--- config.mk ---
export PLATFORM = asap7
export DESIGN_NAME = uivbuf_wr_ctrl_flat
export DESIGN_NICKNAME = d
export VERILOG_FILES = /design/src/rtl/uivbuf_wr_ctrl_if.sv /design/src/rtl/uivbuf_wr_ctrl.sv /design/src/flat_wrapper.sv
export SDC_FILE = /design/constraint.sdc
export NUM_CORES = 1
export LEC_CHECK = 0
export BUFFER_PORTS_ARGS = -buffer_cell BUFx2_ASAP7_75t_R
export CAP_MARGIN = 10
export CORE_UTILIZATION = 57
export CORNER = BC
export DETAILED_ROUTE_END_ITERATION = 10
export HOLD_SLACK_MARGIN = 2.0
export PLACE_DENSITY_LB_ADDON = 0.15
export SKIP_LAST_GASP = 1
export SLEW_MARGIN = 0
export SYNTH_ARGS = -nofsm -noshare
export SYNTH_HDL_FRONTEND = slang
export SYNTH_SLANG_ARGS = --single-unit
--- constraint.sdc ---
# times in ps, capacitances in fF
create_clock -name ui_clk -period 360 [get_ports ui_clk]
set_clock_uncertainty 20 [all_clocks]
set_input_delay 72 -clock ui_clk [delete_from_list [all_inputs] [get_ports ui_clk]]
set_output_delay 72 -clock ui_clk [all_outputs]
set_load 5 [all_outputs]
--- src/rtl/uivbuf_wr_ctrl_if.sv ---
// Handshake and status bundle between the frame-write index manager and its
// surroundings (VS source, write DMA, read-index stage).
interface uivbuf_wr_ctrl_if;
  logic        en_i;
  logic        vs_i;
  logic [7:0]  rd_bufn_i;
  logic        wr_ack_i;
  logic        wr_done_i;
  logic        wr_req_o;
  logic [7:0]  bufn_o;
  logic        buf_upd_o;
  logic [15:0] frame_cnt_o;
  logic [15:0] ovf_cnt_o;
  logic [15:0] skip_cnt_o;

  // Index-manager view.
  modport slave (
    input  en_i, vs_i, rd_bufn_i, wr_ack_i, wr_done_i,
    output wr_req_o, bufn_o, buf_upd_o, frame_cnt_o, ovf_cnt_o, skip_cnt_o
  );

  // Environment view: drives VS/enable/DMA responses, observes the index.
  modport master (
    output en_i, vs_i, rd_bufn_i, wr_ack_i, wr_done_i,
    input  wr_req_o, bufn_o, buf_upd_o, frame_cnt_o, ovf_cnt_o, skip_cnt_o
  );
endinterface

--- src/rtl/uivbuf_wr_ctrl.sv ---
// Write-side frame-buffer index manager: waits for the active VS edge, requests a
// frame write from the DMA, and advances the write buffer index around the ring.
module uivbuf_wr_ctrl #(
  parameter int BUF_LENTH = 3,
  parameter bit VS_POS    = 1'b1,
  parameter bit SKIP_RD   = 1'b1
) (
  input logic            ui_clk,
  input logic            ui_rst,
  uivbuf_wr_ctrl_if.slave bus
);

  typedef enum logic [2:0] {
    S_IDLE,
    S_WAIT,
    S_REQ,
    S_BUSY,
    S_NEXT
  } state_t;

  localparam logic [7:0]  LAST_IDX = 8'(BUF_LENTH - 1);
  localparam logic [15:0] CNT_MAX  = 16'hFFFF;

  state_t      state_reg;
  logic        vs_d_reg;
  logic        wr_req_reg;
  logic [7:0]  bufn_reg;
  logic        buf_upd_reg;
  logic [15:0] frame_cnt_reg;
  logic [15:0] ovf_cnt_reg;
  logic [15:0] skip_cnt_reg;

  logic        vs_edge;
  logic [7:0]  bufn_next;
  logic        rd_hit;

  always_comb begin
    vs_edge   = VS_POS ? (bus.vs_i & ~vs_d_reg) : (~bus.vs_i & vs_d_reg);
    bufn_next = (bufn_reg == LAST_IDX) ? 8'd0 : bufn_reg + 8'd1;
    // Out-of-range read indices can never equal bufn_next, so they never block.
    rd_hit    = SKIP_RD & (bufn_next == bus.rd_bufn_i);
  end

  always_ff @(posedge ui_clk or posedge ui_rst) begin
    if (ui_rst) begin
      state_reg     <= S_IDLE;
      vs_d_reg      <= 1'b0;
      wr_req_reg    <= 1'b0;
      bufn_reg      <= 8'd0;
      buf_upd_reg   <= 1'b0;
      frame_cnt_reg <= 16'd0;
      ovf_cnt_reg   <= 16'd0;
      skip_cnt_reg  <= 16'd0;
    end else begin
      vs_d_reg    <= bus.vs_i;
      buf_upd_reg <= 1'b0;
      case (state_reg)
        S_IDLE: begin
          if (bus.en_i) begin
            state_reg <= S_WAIT;
          end
        end
        S_WAIT: begin
          if (!bus.en_i) begin
            state_reg <= S_IDLE;
          end else if (vs_edge) begin
            state_reg  <= S_REQ;
            wr_req_reg <= 1'b1;
          end
        end
        S_REQ: begin
          if (bus.wr_ack_i) begin
            state_reg  <= S_BUSY;
            wr_req_reg <= 1'b0;
          end
        end
        S_BUSY: begin
          // Completion takes precedence over a coincident VS edge.
          if (bus.wr_done_i) begin
            state_reg <= S_NEXT;
          end else if (vs_edge && ovf_cnt_reg != CNT_MAX) begin
            ovf_cnt_reg <= ovf_cnt_reg + 16'd1;
          end
        end
        S_NEXT: begin
          frame_cnt_reg <= frame_cnt_reg + 16'd1;
          if (rd_hit) begin
            if (skip_cnt_reg != CNT_MAX) begin
              skip_cnt_reg <= skip_cnt_reg + 16'd1;
            end
          end else begin
            bufn_reg    <= bufn_next;
            buf_upd_reg <= 1'b1;
          end
          state_reg <= bus.en_i ? S_WAIT : S_IDLE;
        end
        default: begin
          state_reg  <= S_IDLE;
          wr_req_reg <= 1'b0;
        end
      endcase
    end
  end

  assign bus.wr_req_o    = wr_req_reg;
  assign bus.bufn_o      = bufn_reg;
  assign bus.buf_upd_o   = buf_upd_reg;
  assign bus.frame_cnt_o = frame_cnt_reg;
  assign bus.ovf_cnt_o   = ovf_cnt_reg;
  assign bus.skip_cnt_o  = skip_cnt_reg;

endmodule

--- src/flat_wrapper.sv ---
// flat-port wrapper written by rule: the top's interface ports become plain ports
module uivbuf_wr_ctrl_flat 
#(
  parameter int BUF_LENTH = 3,
  parameter bit VS_POS    = 1'b1,
  parameter bit SKIP_RD   = 1'b1
)
  (ui_clk, ui_rst, bus_en_i, bus_vs_i, bus_rd_bufn_i, bus_wr_ack_i, bus_wr_done_i, bus_wr_req_o, bus_bufn_o, bus_buf_upd_o, bus_frame_cnt_o, bus_ovf_cnt_o, bus_skip_cnt_o);
  uivbuf_wr_ctrl_if bus_i ();
  input logic ui_clk;
  input logic ui_rst;
  input wire logic [$bits(bus_i.en_i)-1:0] bus_en_i;
  input wire logic [$bits(bus_i.vs_i)-1:0] bus_vs_i;
  input wire logic [$bits(bus_i.rd_bufn_i)-1:0] bus_rd_bufn_i;
  input wire logic [$bits(bus_i.wr_ack_i)-1:0] bus_wr_ack_i;
  input wire logic [$bits(bus_i.wr_done_i)-1:0] bus_wr_done_i;
  output wire logic [$bits(bus_i.wr_req_o)-1:0] bus_wr_req_o;
  output wire logic [$bits(bus_i.bufn_o)-1:0] bus_bufn_o;
  output wire logic [$bits(bus_i.buf_upd_o)-1:0] bus_buf_upd_o;
  output wire logic [$bits(bus_i.frame_cnt_o)-1:0] bus_frame_cnt_o;
  output wire logic [$bits(bus_i.ovf_cnt_o)-1:0] bus_ovf_cnt_o;
  output wire logic [$bits(bus_i.skip_cnt_o)-1:0] bus_skip_cnt_o;
  assign bus_i.en_i = bus_en_i;
  assign bus_i.vs_i = bus_vs_i;
  assign bus_i.rd_bufn_i = bus_rd_bufn_i;
  assign bus_i.wr_ack_i = bus_wr_ack_i;
  assign bus_i.wr_done_i = bus_wr_done_i;
  assign bus_wr_req_o = bus_i.wr_req_o;
  assign bus_bufn_o = bus_i.bufn_o;
  assign bus_buf_upd_o = bus_i.buf_upd_o;
  assign bus_frame_cnt_o = bus_i.frame_cnt_o;
  assign bus_ovf_cnt_o = bus_i.ovf_cnt_o;
  assign bus_skip_cnt_o = bus_i.skip_cnt_o;
  uivbuf_wr_ctrl #(.BUF_LENTH(BUF_LENTH), .VS_POS(VS_POS), .SKIP_RD(SKIP_RD)) u_core (.ui_clk(ui_clk), .ui_rst(ui_rst), .bus(bus_i));
endmodule
==> results of run 1 <==
-- report_power, final --
group          switching (µW)  internal [µW]  total (µW)
Combinational             187            171         359
Clock                     100           74.8         175
Sequential               45.2            241         286
Total                     333            487         820
-- cell type report --
class | count | area, µm² | share of cell area [%]
sequential | 62 | 23.5 | 38.0
clock inverter | 4 | 0.350 | 0.565
multi-input combinational | 196 | 23.6 | 38.2
tie | 62 | 2.71 | 4.38
clock buffer | 12 | 1.14 | 1.84
tap | 68 | 1.98 | 3.20
timing repair buffer | 75 | 5.51 | 8.90
inverter | 69 | 3.05 | 4.92
-- synthesized netlist by cell type (all sizes together) (4+ instances only) --
cell / instances
AND4: 13
BUF: 11
NOR2: 12
OR5: 4
OR2: 8
AND2: 12
AND3: 11
INV: 69
XNOR2: 51
AND5: 4
NAND2: 6
OR3: 26
OA21: 4
DFFASRHQN: 62
OR4: 17
OAI21: 14
-- timing repair --
action                    in CTS  in global routing
hold buffers                   0                  1
hold endpoints to repair       0                  1
setup buffers                  0                  0
-- per-layer routing --
metal / wire length, µm / part of all wire, % / track usage, %
M2: 312 / 37 / 18.1
M3: 428 / 51 / 16.1
M4: 71 / 8.4 / 3.04
M5: 34 / 4.0 / 2.67
M6: 0 / 0 / 0
M7: 0 / 0 / 0
-- metrics by stage --
| step | cell area (µm²) | hold slack [ps] | total power (µW) |
|---|---|---|---|
| 2_1_floorplan | 54.0 | 18.1 | 608 |
| 3_3_place_gp | 60.3 | 19.6 | 649 |
| 3_5_place_dp | 60.3 | 19.5 | 651 |
| 4_1_cts | 61.8 | 3.88 | 822 |
| 5_1_grt | 61.9 | 14.2 | 846 |
| 6_report | 61.9 | 17.3 | 820 |
-- cells by family (layout without fill, tap and decap cells) --
kind of cell | count (synthesis) | count (layout) | synth area share, %
simple gates | 113 | 113 | 22.2
buf+inv | 80 | 160 | 8.07
flops | 62 | 62 | 45.8
xor+xnor | 53 | 53 | 17.1
compound gates | 30 | 30 | 6.84
other cells | 1 | 62 | 0.0852
-- path summary, 6_finish.rpt --
path / startpoint / endpoint / depth (start not counted)
max in group asynchronous: ui_rst / u_core.bus.bufn_o[2] / 2
hold / removal: bus_vs_i / u_core.vs_d_reg / 2
min in group asynchronous: ui_rst / u_core.bus.ovf_cnt_o[12] / 2
setup / recovery: u_core.bus.bufn_o[2] / u_core.bus.skip_cnt_o[5] / 7
setup reg to reg: u_core.bus.bufn_o[2] / u_core.bus.skip_cnt_o[5] / 7
hold reg to reg: u_core.bus.skip_cnt_o[15] / u_core.bus.skip_cnt_o[15] / 1
==> results.cfg, run 1 <==
[outcome]
status = complete, no violations

[synthesis]
yosysSeqAreaShare_pct = 45.8
synthFlopType = DFFASRHQNx1
ys_seq_elements = 62
ys_top_cells_by_area = DFFASRHQNx1 (46%), XNOR2x2 (10%), XNOR2x1 (6.1%)
synth_area_leader_cell = DFFASRHQNx1
avgSynthCellArea_um2 = 0.151
ys_types = 39
syn-cell-area_um2 = 51.3
ys_async_sr_fraction_pct = 100
synth_top_cell_area_share_pct = 45.8
syn_inst = 339
ys.warnings.count = 1

[clock_network]
clkTransAtPathRegs_ps = 25
cts_tree = built
cts_resized = 0
insertion_delay_ps = 46
numCtsBuffers = 9
h-tree-depth = 3
clock_path_buffers = 2
root_buffer = BUFx2
cts.sinks = 62

[power_and_ir_drop]
peakVddDrop_uv = 4260
p_per_area_nw_per_um2 = 13200
leakage_uw = 0.0348

[global_route]
grt_pass1_vias = 3165
grt_pass1_wl_um = 1430
grt_usage_pct = 8.11
grt_max_degree = 63
grt_overflow = 0

[sta]
worst_pin_slew_ps = 199
fin_setup_tns_ps = 0
slew_violations = 0
setup_violations = 0
max_freq_mhz = 3250
rsz0062_at_grt = no
setup_ws_ps = 52.0
slew-limit-headroom_pct = 37.8
fin_crit_sh_pct = 85.6
finalHoldViolations = 0
period_minus_slack_ps = 308

[critical_path]
cpMostUsedCell = XNOR2x1
path_cells = OR5x1, XNOR2x1, XNOR2x2, AND4x2, AND3x4, AND4x1, XNOR2x1
max_stage_delay_ps = 64
required_ps = 371
r2r_slack_ps = 52
critPathCaptureType = register
cp_top_family = simple AND/OR/NAND/NOR gates
cp-start-kind = register
path_class = reg -> reg
path_buf_inv = 0
cp.arrival_ps = 319
crit_path_top_delay_cell = DFFASRHQNx1
crit_path_max_fanout = 23

[drt]
viasPerCell = 6.15
wl_per_cell_um = 1.54
postRouteAntennaNets = 0
drcViolationCount = 0
drtIter0Drc = 100
dr.pass1.iters = 4
vias = 3371
wl_um = 846

[die]
die_y_um = 11.5
die_w_um = 11.5
num_rows = 34
die-area_um2 = 132
pin_count = 72
core_um2 = 86.8
start_util_pct = 59.2

[placed_design]
post-place-ws_ps = 53.8
dp_cells = 531
io_buffers = 71
gp_congestion = 0.543
hpwlAfterDp_um = 638

[cells_and_area]
layout_commonest_cell = BUFx2
fillers = 488
final_util_pct = 71.3
instances_no_fill = 548
finish.net_count = 489
area_growth_pct = 20.6
layout_common_cells = BUFx2 (82), INVx1 (67), DFFASRHQNx1 (62), TIEHIx1 (62), XNOR2x2 (33)
drive_above_1_share_pct = 35.2
diodes = 0

[job]
cap_violations = 0

[hold_path]
hold_path.class = in -> reg
(Power assumes the default switching activity.)
==> inputs of run 2 (changes only) <==
--- a/config.mk
+++ b/config.mk
@@ -7,7 +7,7 @@
 export LEC_CHECK = 0
 export BUFFER_PORTS_ARGS = -buffer_cell BUFx2_ASAP7_75t_R
 export CAP_MARGIN = 10
-export CORE_UTILIZATION = 57
+export CORE_UTILIZATION = 51
 export CORNER = BC
 export DETAILED_ROUTE_END_ITERATION = 10
 export HOLD_SLACK_MARGIN = 2.0
==> constraint.sdc (replaced) <==
# times in ps, capacitances in fF
create_clock -name ui_clk -period 250 [get_ports ui_clk]
set_clock_uncertainty 20 [all_clocks]
set_input_delay 50 -clock ui_clk [delete_from_list [all_inputs] [get_ports ui_clk]]
set_output_delay 50 -clock ui_clk [all_outputs]
set_load 5 [all_outputs]
==> run 2 against run 1 <==
Against the previous run: the run now ends with setup timing unresolved; clock-buffer cell count down 2; sequential share of layout area down 4.1 points; clock power up 43%; combinational power up 94%; highest routed layer unchanged.
==> results.cfg, run 2 (same netlist as run 1, synthesis figures left out) <==
[sta]
slew_violations = 0
rsz0062_at_grt = yes
timing.hold.ws_ps = 5.67
setup_violations = 27
slew-limit-headroom_pct = 61.1
fin_setup_tns_ps = -552
finalHoldViolations = 0
setup_ws_ps = -26.5
fin_crit_sh_pct = 111
period_minus_slack_ps = 277
max_freq_mhz = 3620
worst_pin_slew_ps = 124

[die]
die_y_um = 12.0
start_util_pct = 52.9
die-area_um2 = 145
die_w_um = 12.0
core_um2 = 97.1
num_rows = 36
pin_count = 72

[clock_network]
clkTransAtPathRegs_ps = 27
h-tree-depth = 3
insertion_delay_ps = 48
root_buffer = BUFx2
numCtsBuffers = 9
clock_path_buffers = 2
cts.sinks = 62
cts_tree = built

[placed_design]
io_buffers = 71
hpwlAfterDp_um = 708
gp_congestion = 0.523
post-place-ws_ps = -32.4

[drt]
drcViolationCount = 0
viasPerCell = 5.93
vias = 3715
wl_um = 970
wl_m3_um = 491
postRouteAntennaNets = 0
dr.pass1.iters = 3
drt-m2-wl_um = 353
routed-wl-m4_um = 86
wl_per_cell_um = 1.55
drtIter0Drc = 98

[power_and_ir_drop]
p_per_area_nw_per_um2 = 19200
pwr-share-comb_pct = 52.6
p_int_uw = 789
leakage_uw = 0.0438
peakVddDrop_uv = 7390
swShare_pct = 40.6
p_switching_uw = 538
power.share.clock_pct = 18.9
pwr-share-seq_pct = 28.5

[cells_and_area]
drive_above_1_share_pct = 44.9
finish.net_count = 564
layout_common_cells = BUFx2 (83), BUFx3 (69), INVx1 (65)
area_growth_pct = 35.0
diodes = 0
layout_commonest_cell = BUFx2

[critical_path]
required_ps = 264
cp-start-kind = register
path_class = reg -> reg
crit_path_max_fanout = 11
r2r_cells = 7
r2r_slack_ps = -27
critPathCaptureType = register
cp.arrival_ps = 290

[global_route]
grt_pass1_wl_um = 1610
grt_usage_pct = 8.26
grt_pass1_vias = 3652
grt_overflow = 0
grt_max_degree = 63

[outcome]
status = finished, violations left
violations = setup timing

[job]
cap_violations = 0

[hold_path]
hold_path.class = in -> reg
holdPathStages = 3
==> run 2: cell types whose count changed in the layout (fill, tap and decap cells not counted), sizes merged <==
cell and delta:
AND3 +2, INV +2, OA21 +1, BUF +70
==> run 2: repair_timing <==
item / CTS / global route
gates cloned: 2 / 1
endpoints found under the setup margin: 29 / 30
hold buffers: 2 / 1
pin swaps: 10 / 11
resized for setup: 2 / 2
setup buffers: 8 / 4
hold endpoints to repair: 2 / 1
==> run 2: final timing paths <==
kind | from | end
min in group asynchronous | ui_rst | u_core.bus.skip_cnt_o[10]
worst max-delay path | u_core.bus.bufn_o[0] | u_core.bus.skip_cnt_o[4]
worst min register to register | u_core.bus.frame_cnt_o[15] | u_core.bus.frame_cnt_o[15]
worst min-delay path | bus_vs_i | u_core.vs_d_reg
worst max register to register | u_core.bus.bufn_o[0] | u_core.bus.skip_cnt_o[4]
max in group asynchronous | ui_rst | u_core.bus.skip_cnt_o[15]
==> run 2: final cells by class <==
| class | instances | area (µm²) |
|---|---|---|
| flip-flops and latches | 62 | 23.5 |
| inverters | 69 | 3.12 |
| repair buffers | 147 | 12.0 |
| fillers | 540 | 27.8 |
| tie cells | 62 | 2.71 |
| multi-input cells | 199 | 24.4 |
| clock buffers | 10 | 0.889 |
| well taps | 72 | 2.10 |
| clock inverters | 6 | 0.539 |
==> run 2: stage by stage <==
| step | utilization (%) | power [µW] | cells | cell area [µm²] |
|---|---|---|---|---|
| after floorplan | - | 886 | 400 | 54.3 |
| after global placement | 67.9 | 1060 | 593 | 65.9 |
| after detailed placement | 67.9 | 1060 | 593 | 65.9 |
| after CTS | 70.6 | 1320 | 621 | 68.5 |
| after global routing | 71.4 | 1370 | 627 | 69.3 |
| final | 71.4 | 1330 | 627 | 69.3 |
==> run 2: critical path: stages, from the launching register on <==
cell and delay (ps):
DFFASRHQNx1 49, OR5x1 47, XNOR2x1 21, XNOR2x2 22, AND4x2 32, AND3x4 30, AND3x1 24, XNOR2x1 16
==> run 2: power groups by stage <==
stage / Sequential [µW] / Combinational [µW] / Clock [µW]
detailed placement: 390 / 669 / 0
global placement: 389 / 666 / 0
global route: 382 / 727 / 261
floorplan: 396 / 490 / 0
CTS: 379 / 690 / 251
finish: 379 / 698 / 251
==> run 2: layer usage <==
metal | global-route usage [%] | part of all wire (%) | up-vias
M5 | 2.89 | 4.0 | 0
M2 | 17.2 | 36 | 2021
M6 | 0 | 0 | 0
M7 | 0 | 0 | -
M4 | 2.96 | 8.9 | 53
M3 | 17.4 | 51 | 204
M1 | - | - | 1437
